--- src/rtl/i2s_pcm_conv_master_if.sv ---
// I2S input / PCM output bundle for the I2S-to-PCM receiver.
// master = receiver side, slave = source/sink side.
`timescale 1ns/1ps
interface i2s_pcm_conv_master_if #(
  parameter int W = 32
);
  logic         BCK_I;
  logic         LRCK_I;
  logic         DATA_I;
  logic         MCLK_O;
  logic         BCK_O;
  logic         WCLK_O;
  logic [W-1:0] DATAL_O;
  logic [W-1:0] DATAR_O;

  modport master (
    input  BCK_I, LRCK_I, DATA_I,
    output MCLK_O, BCK_O, WCLK_O,
    output DATAL_O, DATAR_O
  );

  modport slave (
    output BCK_I, LRCK_I, DATA_I,
    input  MCLK_O, BCK_O, WCLK_O,
    input  DATAL_O, DATAR_O
  );
endinterface

--- src/rtl/i2s_pcm_conv_master.sv ---
// I2S receiver oversampled by MCLK; emits signed L/R PCM words
// plus regenerated bit and word clocks.
`timescale 1ns/1ps
module i2s_pcm_conv_master #(
  parameter int PCM_BIT_WIDTH = 32
) (
  input  logic MCLK_I,
  input  logic NRST_I,
  i2s_pcm_conv_master_if.master bus
);
  localparam int W  = PCM_BIT_WIDTH;
  localparam int CW = $clog2(W + 1);
  localparam logic [CW-1:0] LAST = CW'(W - 1);

  logic         bck_q, lr_q, dat_q, bck_prev_q;
  logic         first_q, first_d;
  logic         lr_prev_q, lr_prev_d;
  logic         l_act_q, l_act_d;
  logic         r_act_q, r_act_d;
  logic [CW-1:0] l_cnt_q, l_cnt_d;
  logic [CW-1:0] r_cnt_q, r_cnt_d;
  logic [W-1:0] l_sh_q, l_sh_d;
  logic [W-1:0] r_sh_q, r_sh_d;
  logic [W-1:0] hold_q, hold_d;
  logic         hold_vld_q, hold_vld_d;
  logic [W-1:0] datal_q, datal_d;
  logic [W-1:0] datar_q, datar_d;
  logic         wclk_q, wclk_d;
  logic         bck_rise;
  logic [W-1:0] l_word, r_word;

  assign bck_rise = bck_q & ~bck_prev_q;
  assign l_word   = {l_sh_q[W-2:0], dat_q};
  assign r_word   = {r_sh_q[W-2:0], dat_q};

  // Input stage: sample the I2S lines, delay BCK once more for edges
  always_ff @(posedge MCLK_I or negedge NRST_I) begin
    if (!NRST_I) begin
      bck_q      <= 1'b0;
      lr_q       <= 1'b0;
      dat_q      <= 1'b0;
      bck_prev_q <= 1'b0;
    end else begin
      bck_q      <= bus.BCK_I;
      lr_q       <= bus.LRCK_I;
      dat_q      <= bus.DATA_I;
      bck_prev_q <= bck_q;
    end
  end

  // Per-BCK-edge capture, completion and word-start logic
  always_comb begin
    first_d    = first_q;
    lr_prev_d  = lr_prev_q;
    l_act_d    = l_act_q;
    r_act_d    = r_act_q;
    l_cnt_d    = l_cnt_q;
    r_cnt_d    = r_cnt_q;
    l_sh_d     = l_sh_q;
    r_sh_d     = r_sh_q;
    hold_d     = hold_q;
    hold_vld_d = hold_vld_q;
    datal_d    = datal_q;
    datar_d    = datar_q;
    wclk_d     = wclk_q;
    if (bck_rise) begin
      first_d   = 1'b1;
      lr_prev_d = lr_q;
      if (l_act_q) begin
        l_sh_d  = l_word;
        l_cnt_d = l_cnt_q + CW'(1);
        if (l_cnt_q == LAST) begin
          l_act_d    = 1'b0;
          hold_d     = l_word;
          hold_vld_d = 1'b1;
          wclk_d     = 1'b1;
        end
      end
      if (r_act_q) begin
        r_sh_d  = r_word;
        r_cnt_d = r_cnt_q + CW'(1);
        if (r_cnt_q == LAST) begin
          r_act_d = 1'b0;
          wclk_d  = 1'b0;
          // a right word without a preceding left word is not a pair
          if (hold_vld_q) begin
            datal_d    = hold_q;
            datar_d    = r_word;
            hold_vld_d = 1'b0;
          end
        end
      end
      // a start overrides any partial word of the same channel
      if (first_q && lr_prev_q && !lr_q) begin
        l_act_d = 1'b1;
        l_cnt_d = '0;
        l_sh_d  = '0;
      end
      if (first_q && !lr_prev_q && lr_q) begin
        r_act_d = 1'b1;
        r_cnt_d = '0;
        r_sh_d  = '0;
      end
    end
  end

  // Capture state and output registers
  always_ff @(posedge MCLK_I or negedge NRST_I) begin
    if (!NRST_I) begin
      first_q    <= 1'b0;
      lr_prev_q  <= 1'b0;
      l_act_q    <= 1'b0;
      r_act_q    <= 1'b0;
      l_cnt_q    <= '0;
      r_cnt_q    <= '0;
      l_sh_q     <= '0;
      r_sh_q     <= '0;
      hold_q     <= '0;
      hold_vld_q <= 1'b0;
      datal_q    <= '0;
      datar_q    <= '0;
      wclk_q     <= 1'b0;
    end else begin
      first_q    <= first_d;
      lr_prev_q  <= lr_prev_d;
      l_act_q    <= l_act_d;
      r_act_q    <= r_act_d;
      l_cnt_q    <= l_cnt_d;
      r_cnt_q    <= r_cnt_d;
      l_sh_q     <= l_sh_d;
      r_sh_q     <= r_sh_d;
      hold_q     <= hold_d;
      hold_vld_q <= hold_vld_d;
      datal_q    <= datal_d;
      datar_q    <= datar_d;
      wclk_q     <= wclk_d;
    end
  end

  assign bus.MCLK_O  = MCLK_I;
  assign bus.BCK_O   = bck_prev_q;
  assign bus.WCLK_O  = wclk_q;
  assign bus.DATAL_O = datal_q;
  assign bus.DATAR_O = datar_q;
endmodule

--- src/flat_wrapper.sv ---
// flat-port wrapper written by rule: the top's interface ports become plain ports
module i2s_pcm_conv_master_flat 
#(
  parameter int PCM_BIT_WIDTH = 32
)
  (MCLK_I, NRST_I, bus_BCK_I, bus_LRCK_I, bus_DATA_I, bus_MCLK_O, bus_BCK_O, bus_WCLK_O, bus_DATAL_O, bus_DATAR_O);
  i2s_pcm_conv_master_if #(.W(32)) bus_i ();
  input  logic MCLK_I;
  input  logic NRST_I;
  input wire logic [$bits(bus_i.BCK_I)-1:0] bus_BCK_I;
  input wire logic [$bits(bus_i.LRCK_I)-1:0] bus_LRCK_I;
  input wire logic [$bits(bus_i.DATA_I)-1:0] bus_DATA_I;
  output wire logic [$bits(bus_i.MCLK_O)-1:0] bus_MCLK_O;
  output wire logic [$bits(bus_i.BCK_O)-1:0] bus_BCK_O;
  output wire logic [$bits(bus_i.WCLK_O)-1:0] bus_WCLK_O;
  output wire logic [$bits(bus_i.DATAL_O)-1:0] bus_DATAL_O;
  output wire logic [$bits(bus_i.DATAR_O)-1:0] bus_DATAR_O;
  assign bus_i.BCK_I = bus_BCK_I;
  assign bus_i.LRCK_I = bus_LRCK_I;
  assign bus_i.DATA_I = bus_DATA_I;
  assign bus_MCLK_O = bus_i.MCLK_O;
  assign bus_BCK_O = bus_i.BCK_O;
  assign bus_WCLK_O = bus_i.WCLK_O;
  assign bus_DATAL_O = bus_i.DATAL_O;
  assign bus_DATAR_O = bus_i.DATAR_O;
  i2s_pcm_conv_master #(.PCM_BIT_WIDTH(PCM_BIT_WIDTH)) u_core (.MCLK_I(MCLK_I), .NRST_I(NRST_I), .bus(bus_i));
endmodule
--- config.mk ---
export PLATFORM = ihp-sg13g2
export DESIGN_NAME = i2s_pcm_conv_master_flat
export DESIGN_NICKNAME = d
export VERILOG_FILES = /design/src/rtl/i2s_pcm_conv_master_if.sv /design/src/rtl/i2s_pcm_conv_master.sv /design/src/flat_wrapper.sv
export SDC_FILE = /design/constraint.sdc
export NUM_CORES = 1
export LEC_CHECK = 0
export ABC_AREA = 1
export BUFFER_PORTS_ARGS = -buffer_cell sg13g2_buf_2
export CORE_MARGIN = 30
export CORE_UTILIZATION = 25
export CTS_CLUSTER_SIZE = 6
export DETAILED_ROUTE_END_ITERATION = 8
export SETUP_SLACK_MARGIN = 0.5
export SLEW_MARGIN = 40
export SYNTH_ARGS = -nofsm -noshare
export SYNTH_HDL_FRONTEND = slang
export SYNTH_SLANG_ARGS = --single-unit
--- constraint.sdc ---
create_clock -name MCLK_I -period 3.1 [get_ports MCLK_I]
set_input_delay 0.93 -clock MCLK_I [delete_from_list [all_inputs] [get_ports MCLK_I]]
set_output_delay 0.93 -clock MCLK_I [all_outputs]
set_load 0.02 [all_outputs]
==> flow_metrics.py, run 1 <==
metrics = {
    "run_status": {
        "outcome": "completed",
    },
    "logic_synthesis": {
        "ys_seq_area_share_pct": 62.5,
        "synth_largest_area_cell": "dfrbpq_1",
        "ys_top_cells_by_area": "dfrbpq_1, nand2_1, inv_1",
        "syn_avg_cell_area_sq_um": 17.1,
        "synth_cells": 824,
        "ys_types": 23,
        "synth_nets": 829,
        "yosysWarnings": 1,
        "synth_most_common_cell": "dfrbpq_1",
        "synth_common_cells": "dfrbpq_1, nand2_1, inv_1",
        "syn-cell-area_sq_um": 14100,
        "synth_seq_cells": 180,
        "synth_ff_type": "dfrbpq_1",
        "yosys.area.top_type_share_pct": 62.5,
    },
    "flow_run": {
        "cap_viol_max_count": 0,
    },
    "setup_path": {
        "required_ns": 2.17,
        "ff2ff_path_depth": 11,
        "path_class": "clock port to primary output",
        "critPathLaunchType": "clock port",
        "crit_path_max_fanout": 2,
        "cp_data_arrival_time_ns": 1.82,
        "r2r-end": "u_core.bus.DATAR_O[25]",
        "end_kind": "primary output",
        "reg2reg_from": "u_core.bus.BCK_O",
        "ff2ff_setup_slack_ns": 0.74,
    },
    "final_layout": {
        "nNetsFinal": 1019,
        "diodes": 0,
        "area_growth_pct": 22.1,
        "drive_above_1_share_pct": 19.5,
        "design_area_sq_um": 17200,
        "fill_cells": 3649,
    },
    "detailed_routing": {
        "drcViolationCount": 0,
        "firstDrtPassIters": 4,
        "wl_metal3_um": 11700,
        "wl_metal2_um": 14500,
        "metal4_length_um": 211,
        "drt_iter0_markers": 210,
        "vias": 5677,
        "wl_per_cell_um": 25.8,
        "routed_wl_um": 26400,
        "viasPerCell": 5.55,
        "antenna_left": 0,
    },
    "clock_tree": {
        "clk_pin_slew_worst_paths_ns": 0.03,
        "tritoncts": "done",
        "cts_buffers": 49,
        "htreeDepth": 5,
        "clockRootBuffer": "buf_8",
        "worstSkewPairLatency_ns": 1.24,
        "cts.path.max_buffers": 3,
    },
    "die": {
        "die_area_sq_um": 88500,
        "n_tap_cell": 0,
        "fp-row-count": 62,
        "start_util_pct": 25.4,
        "chipWidth_um": 298,
        "die_h_um": 298,
        "core_sq_um": 55600,
        "pin_count": 72,
    },
    "grt": {
        "grt_pass1_wl_um": 41600,
        "grt_usage_pct": 4.05,
        "grt_antenna_before_repair": 0,
        "grt_pass1_vias": 6102,
        "grt_max_degree": 9,
        "gr-total-overflow": 0,
    },
    "sta": {
        "relSlewSlack_pct": 72.3,
        "hold_viol_final": 0,
        "drv_slew": 0,
        "drv_fanout": 0,
        "fin_setup_tns_ns": 0,
        "timing.hold.ws_ns": 0.0320,
        "rsz0062_at_grt": "yes",
        "setup_viol": 0,
        "tightestPinTransition_ns": 0.693,
        "finClkSkew_ns": 0.962,
    },
    "power_and_ir_drop": {
        "switching_power_w": 0.000951,
        "power_w": 0.00600,
        "clockPowerShare_pct": 41.8,
        "ir_worst_vdd_mv": 4.03,
        "switching_share_pct": 15.8,
        "leakagePower_nw": 2500,
        "intPower_w": 0.00505,
        "p_seq_share_pct": 54.8,
        "comb_power_share_pct": 3.3,
        "pwr_density_cell_nw_per_um2": 349,
    },
    "place": {
        "gp_congestion": 0.491,
        "port_buffers": 71,
        "postPlaceCellArea_sq_um": 14900,
        "place_hpwl_um": 19300,
    },
    "min_path": {
        "hold_depth": 6,
        "min_from": "u_core.r_cnt_q[2]",
        "hold_class": "flop to flop",
        "whs_endpoint": "u_core.bus.DATAL_O[21]",
    },
}
-- flip-flops by register name (all words and copies together) (netlist names) --
signal / flops
u_core.lr_prev_q: 1
u_core.r_cnt_q: 6
u_core.dat_q: 1
u_core.l_sh_q: 31
u_core.l_act_q: 1
u_core.l_cnt_q: 6
u_core.r_sh_q: 31
u_core.bus.DATAR_O: 32
u_core.bus.DATAL_O: 32
u_core.lr_q: 1
u_core.r_act_q: 1
u_core.bus.WCLK_O: 1
u_core.hold_q: 32
u_core.first_q: 1
u_core.bck_q: 1
u_core.hold_vld_q: 1
u_core.bus.BCK_O: 1
-- stage by stage --
stage          instances  util [%]  setup slack, ns
5_1_grt             1023      31.0            0.313
4_1_cts             1018      30.2            0.317
3_5_place_dp         940      26.8            0.542
6_report            1023      31.0            0.349
3_3_place_gp         940      26.8            0.542
2_1_floorplan        824         -            0.529
-- worst max-delay path by stage --
stage	start	end	slack, ns	cells past startpoint
after global placement	MCLK_I	bus_MCLK_O	0.54	1
after floorplan	MCLK_I	bus_MCLK_O	0.53	1
final	MCLK_I	bus_MCLK_O	0.35	4
after detailed placement	MCLK_I	bus_MCLK_O	0.54	1
after global routing	MCLK_I	bus_MCLK_O	0.31	4
after CTS	MCLK_I	bus_MCLK_O	0.32	4
-- cells by family (layout without fill, tap and decap cells) --
| group | count (synthesis) | after routing | share of synthesized area (%) |
|---|---|---|---|
| buffers and inverters | 158 | 357 | 8.13 |
| AOI/OAI and AO/OA | 76 | 76 | 4.99 |
| DFF | 180 | 180 | 62.5 |
| and+or+nand+nor | 410 | 410 | 24.3 |
-- placed cells by master (no fill, tap or decap) --
master / count
a21oi_1: 6
a21oi_2: 2
a22oi_1: 2
buf_1: 90
buf_16: 19
buf_2: 49
buf_8: 56
dfrbpq_1: 156
dfrbpq_2: 24
dlygate4sd3_1: 14
inv_1: 124
inv_2: 5
nand2_1: 148
nand2_2: 35
nand2b_1: 1
nand3_1: 12
nand4_1: 1
nor2_1: 72
nor2_2: 3
nor2b_1: 67
nor2b_2: 1
nor3_1: 64
nor3_2: 5
nor4_1: 1
o21ai_1: 66
-- power groups by stage --
stage	Combinational, W	Clock, W	Sequential [W]
2_1_floorplan	0.000114	0.0000132	0.00331
3_3_place_gp	0.000183	0.0000158	0.00332
3_5_place_dp	0.000188	0.0000158	0.00332
4_1_cts	0.000200	0.00254	0.00329
5_1_grt	0.000225	0.00267	0.00330
6_report	0.000200	0.00251	0.00329
-- final cells by class --
class,instances,area [sq um],share of cell area [%]
Clock buffer,55,1630,9.48
Multi-Input combinational cell,486,4140,24.0
Inverter,119,657,3.81
Timing Repair Buffer,173,1880,10.9
Clock inverter,10,54.4,0.316
Sequential cell,180,8860,51.5
-- layer usage --
layer   share of wire [%]  global-route usage [%]
Metal2                 55                    10.1
Metal3                 44                    6.43
Metal5                  0                       0
Metal4               0.80                       0
-- worst max-delay path, stage by stage --
cell    delay [ns]
buf_16        0.06
buf_16        0.07
buf_16        0.07
buf_16        0.07
-- timing repair --
action,CTS,global route
pin swaps,1,1
hold buffers,13,1
endpoints found under the hold margin,30,1
setup buffers,5,4
gates resized for setup,4,62
setup endpoints to repair,1,36
(Power assumes the default switching activity.)
==> inputs of run 2 (changes only) <==
PLACE_DENSITY = 0.43   (was unset)
==> flow_metrics.py, run 2 (synthesis results as in run 1) <==
metrics = {
    "power_and_ir_drop": {
        "leakagePower_nw": 2500,
        "pwr_density_cell_nw_per_um2": 354,
        "ir_worst_vdd_mv": 4.86,
        "power_w": 0.00601,
    },
    "sta": {
        "drv_fanout": 0,
        "timing.hold.ws_ns": 0.0710,
        "rsz0062_at_grt": "yes",
        "hold_viol_final": 0,
        "drv_slew": 0,
        "tightestPinTransition_ns": 0.576,
        "fin_setup_tns_ns": 0,
        "relSlewSlack_pct": 77.0,
        "finClkSkew_ns": 0.906,
        "setup_viol": 0,
    },
    "setup_path": {
        "path_class": "clock port to primary output",
        "cp_cell_sequence": "buf_16 -> buf_16 -> buf_16 -> buf_16",
        "end_kind": "primary output",
        "crit_path_max_fanout": 2,
        "crit_path_top_delay_cell": "buf_16",
        "cpMostUsedCell": "buf_16",
        "cpPeakStageDelay_ns": 0.07,
        "cp_data_arrival_time_ns": 1.82,
        "critPathLaunchType": "clock port",
        "required_ns": 2.17,
    },
    "grt": {
        "grt_pass1_vias": 6051,
        "grt_antenna_before_repair": 0,
        "gr-total-overflow": 0,
        "grt_max_degree": 9,
        "grt_pass1_wl_um": 41400,
        "grt_usage_pct": 4.11,
    },
    "die": {
        "die_area_sq_um": 88500,
        "n_tap_cell": 0,
        "core_sq_um": 55600,
        "pin_count": 72,
        "die_h_um": 298,
        "fp-row-count": 62,
        "chipWidth_um": 298,
        "start_util_pct": 25.4,
    },
    "final_layout": {
        "layout_common_cells": "dfrbpq_1, nand2_1, inv_1",
        "drive_above_1_share_pct": 17.5,
        "nNetsFinal": 1022,
        "area_growth_pct": 20.5,
        "fill_cells": 3714,
        "final_common_cell": "dfrbpq_1",
        "diodes": 0,
        "design_area_sq_um": 17000,
    },
    "clock_tree": {
        "cts.path.max_buffers": 3,
        "tritoncts": "done",
        "cts_buffers": 49,
        "clk_pin_slew_worst_paths_ns": 0.03,
        "worstSkewPairLatency_ns": 1.18,
        "htreeDepth": 5,
        "clockRootBuffer": "buf_8",
    },
    "detailed_routing": {
        "drt_iter0_markers": 142,
        "firstDrtPassIters": 4,
        "viasPerCell": 5.42,
        "routed_wl_um": 26700,
        "wl_per_cell_um": 26.1,
        "drcViolationCount": 0,
        "antenna_left": 0,
        "vias": 5560,
    },
    "place": {
        "place_hpwl_um": 19400,
        "postPlaceCellArea_sq_um": 14900,
        "gp_congestion": 0.491,
        "port_buffers": 71,
    },
    "min_path": {
        "hold_class": "flop to flop",
    },
    "flow_run": {
        "cap_viol_max_count": 0,
    },
    "run_status": {
        "outcome": "completed",
    },
}
==> run 2: path summary, 6_finish.rpt <==
kind / depth (start not counted) / endpoint / slack (ns) / start
setup reg to reg: 9 / u_core.r_sh_q[2] / 0.79 / u_core.bus.BCK_O
setup / recovery: 4 / bus_MCLK_O / 0.35 / MCLK_I
max in group asynchronous: 4 / u_core.bus.DATAR_O[6] / 1.63 / NRST_I
hold / removal: 2 / u_core.bus.WCLK_O / 0.07 / u_core.l_cnt_q[4]
hold reg to reg: 2 / u_core.bus.WCLK_O / 0.07 / u_core.l_cnt_q[4]
min in group asynchronous: 2 / u_core.l_sh_q[19] / 0.15 / NRST_I
==> run 2: critical path: cells and delay by family <==
| family | cells | cell delay, ns |
|---|---|---|
| buffers and inverters | 4 | 0.27 |
==> run 2: cell type report <==
cell class,count,area [sq um],share of cell area (%)
inverter,119,657,3.87
multi-input combinational,486,4140,24.4
clock buffer,55,1630,9.59
sequential,180,8830,52.0
clock inverter,11,59.9,0.352
timing repair buffer,175,1670,9.84
==> run 2: power breakdown <==
part / switching (W) / internal [W]
registers: 0.0000334 / 0.00326
logic: 0.000136 / 0.0000667
clock network: 0.000806 / 0.00171
total: 0.000975 / 0.00503
==> run 2: timing repair <==
action                                  CTS  global route
endpoints found under the setup margin    1            16
hold buffers                             17             0
gates resized for setup                   4            17
setup buffers                             4             5
pin swaps                                 0             3
endpoints found under the hold margin    18             0
==> run 2: layer usage <==
| layer | global-route usage (%) | wire [um] |
|---|---|---|
| Metal2 | 9.73 | 14400 |
| Metal3 | 6.93 | 12200 |
| Metal4 | 0.0526 | 133 |
| Metal5 | 0 | 5 |
==> run 2: through the flow <==
step | setup slack (ns) | util (%) | cells
finish | 0.346 | 30.6 | 1026
floorplan | 0.529 | - | 824
global route | 0.305 | 30.6 | 1026
detailed placement | 0.542 | 26.8 | 940
CTS | 0.309 | 30.3 | 1021
global placement | 0.542 | 26.8 | 940
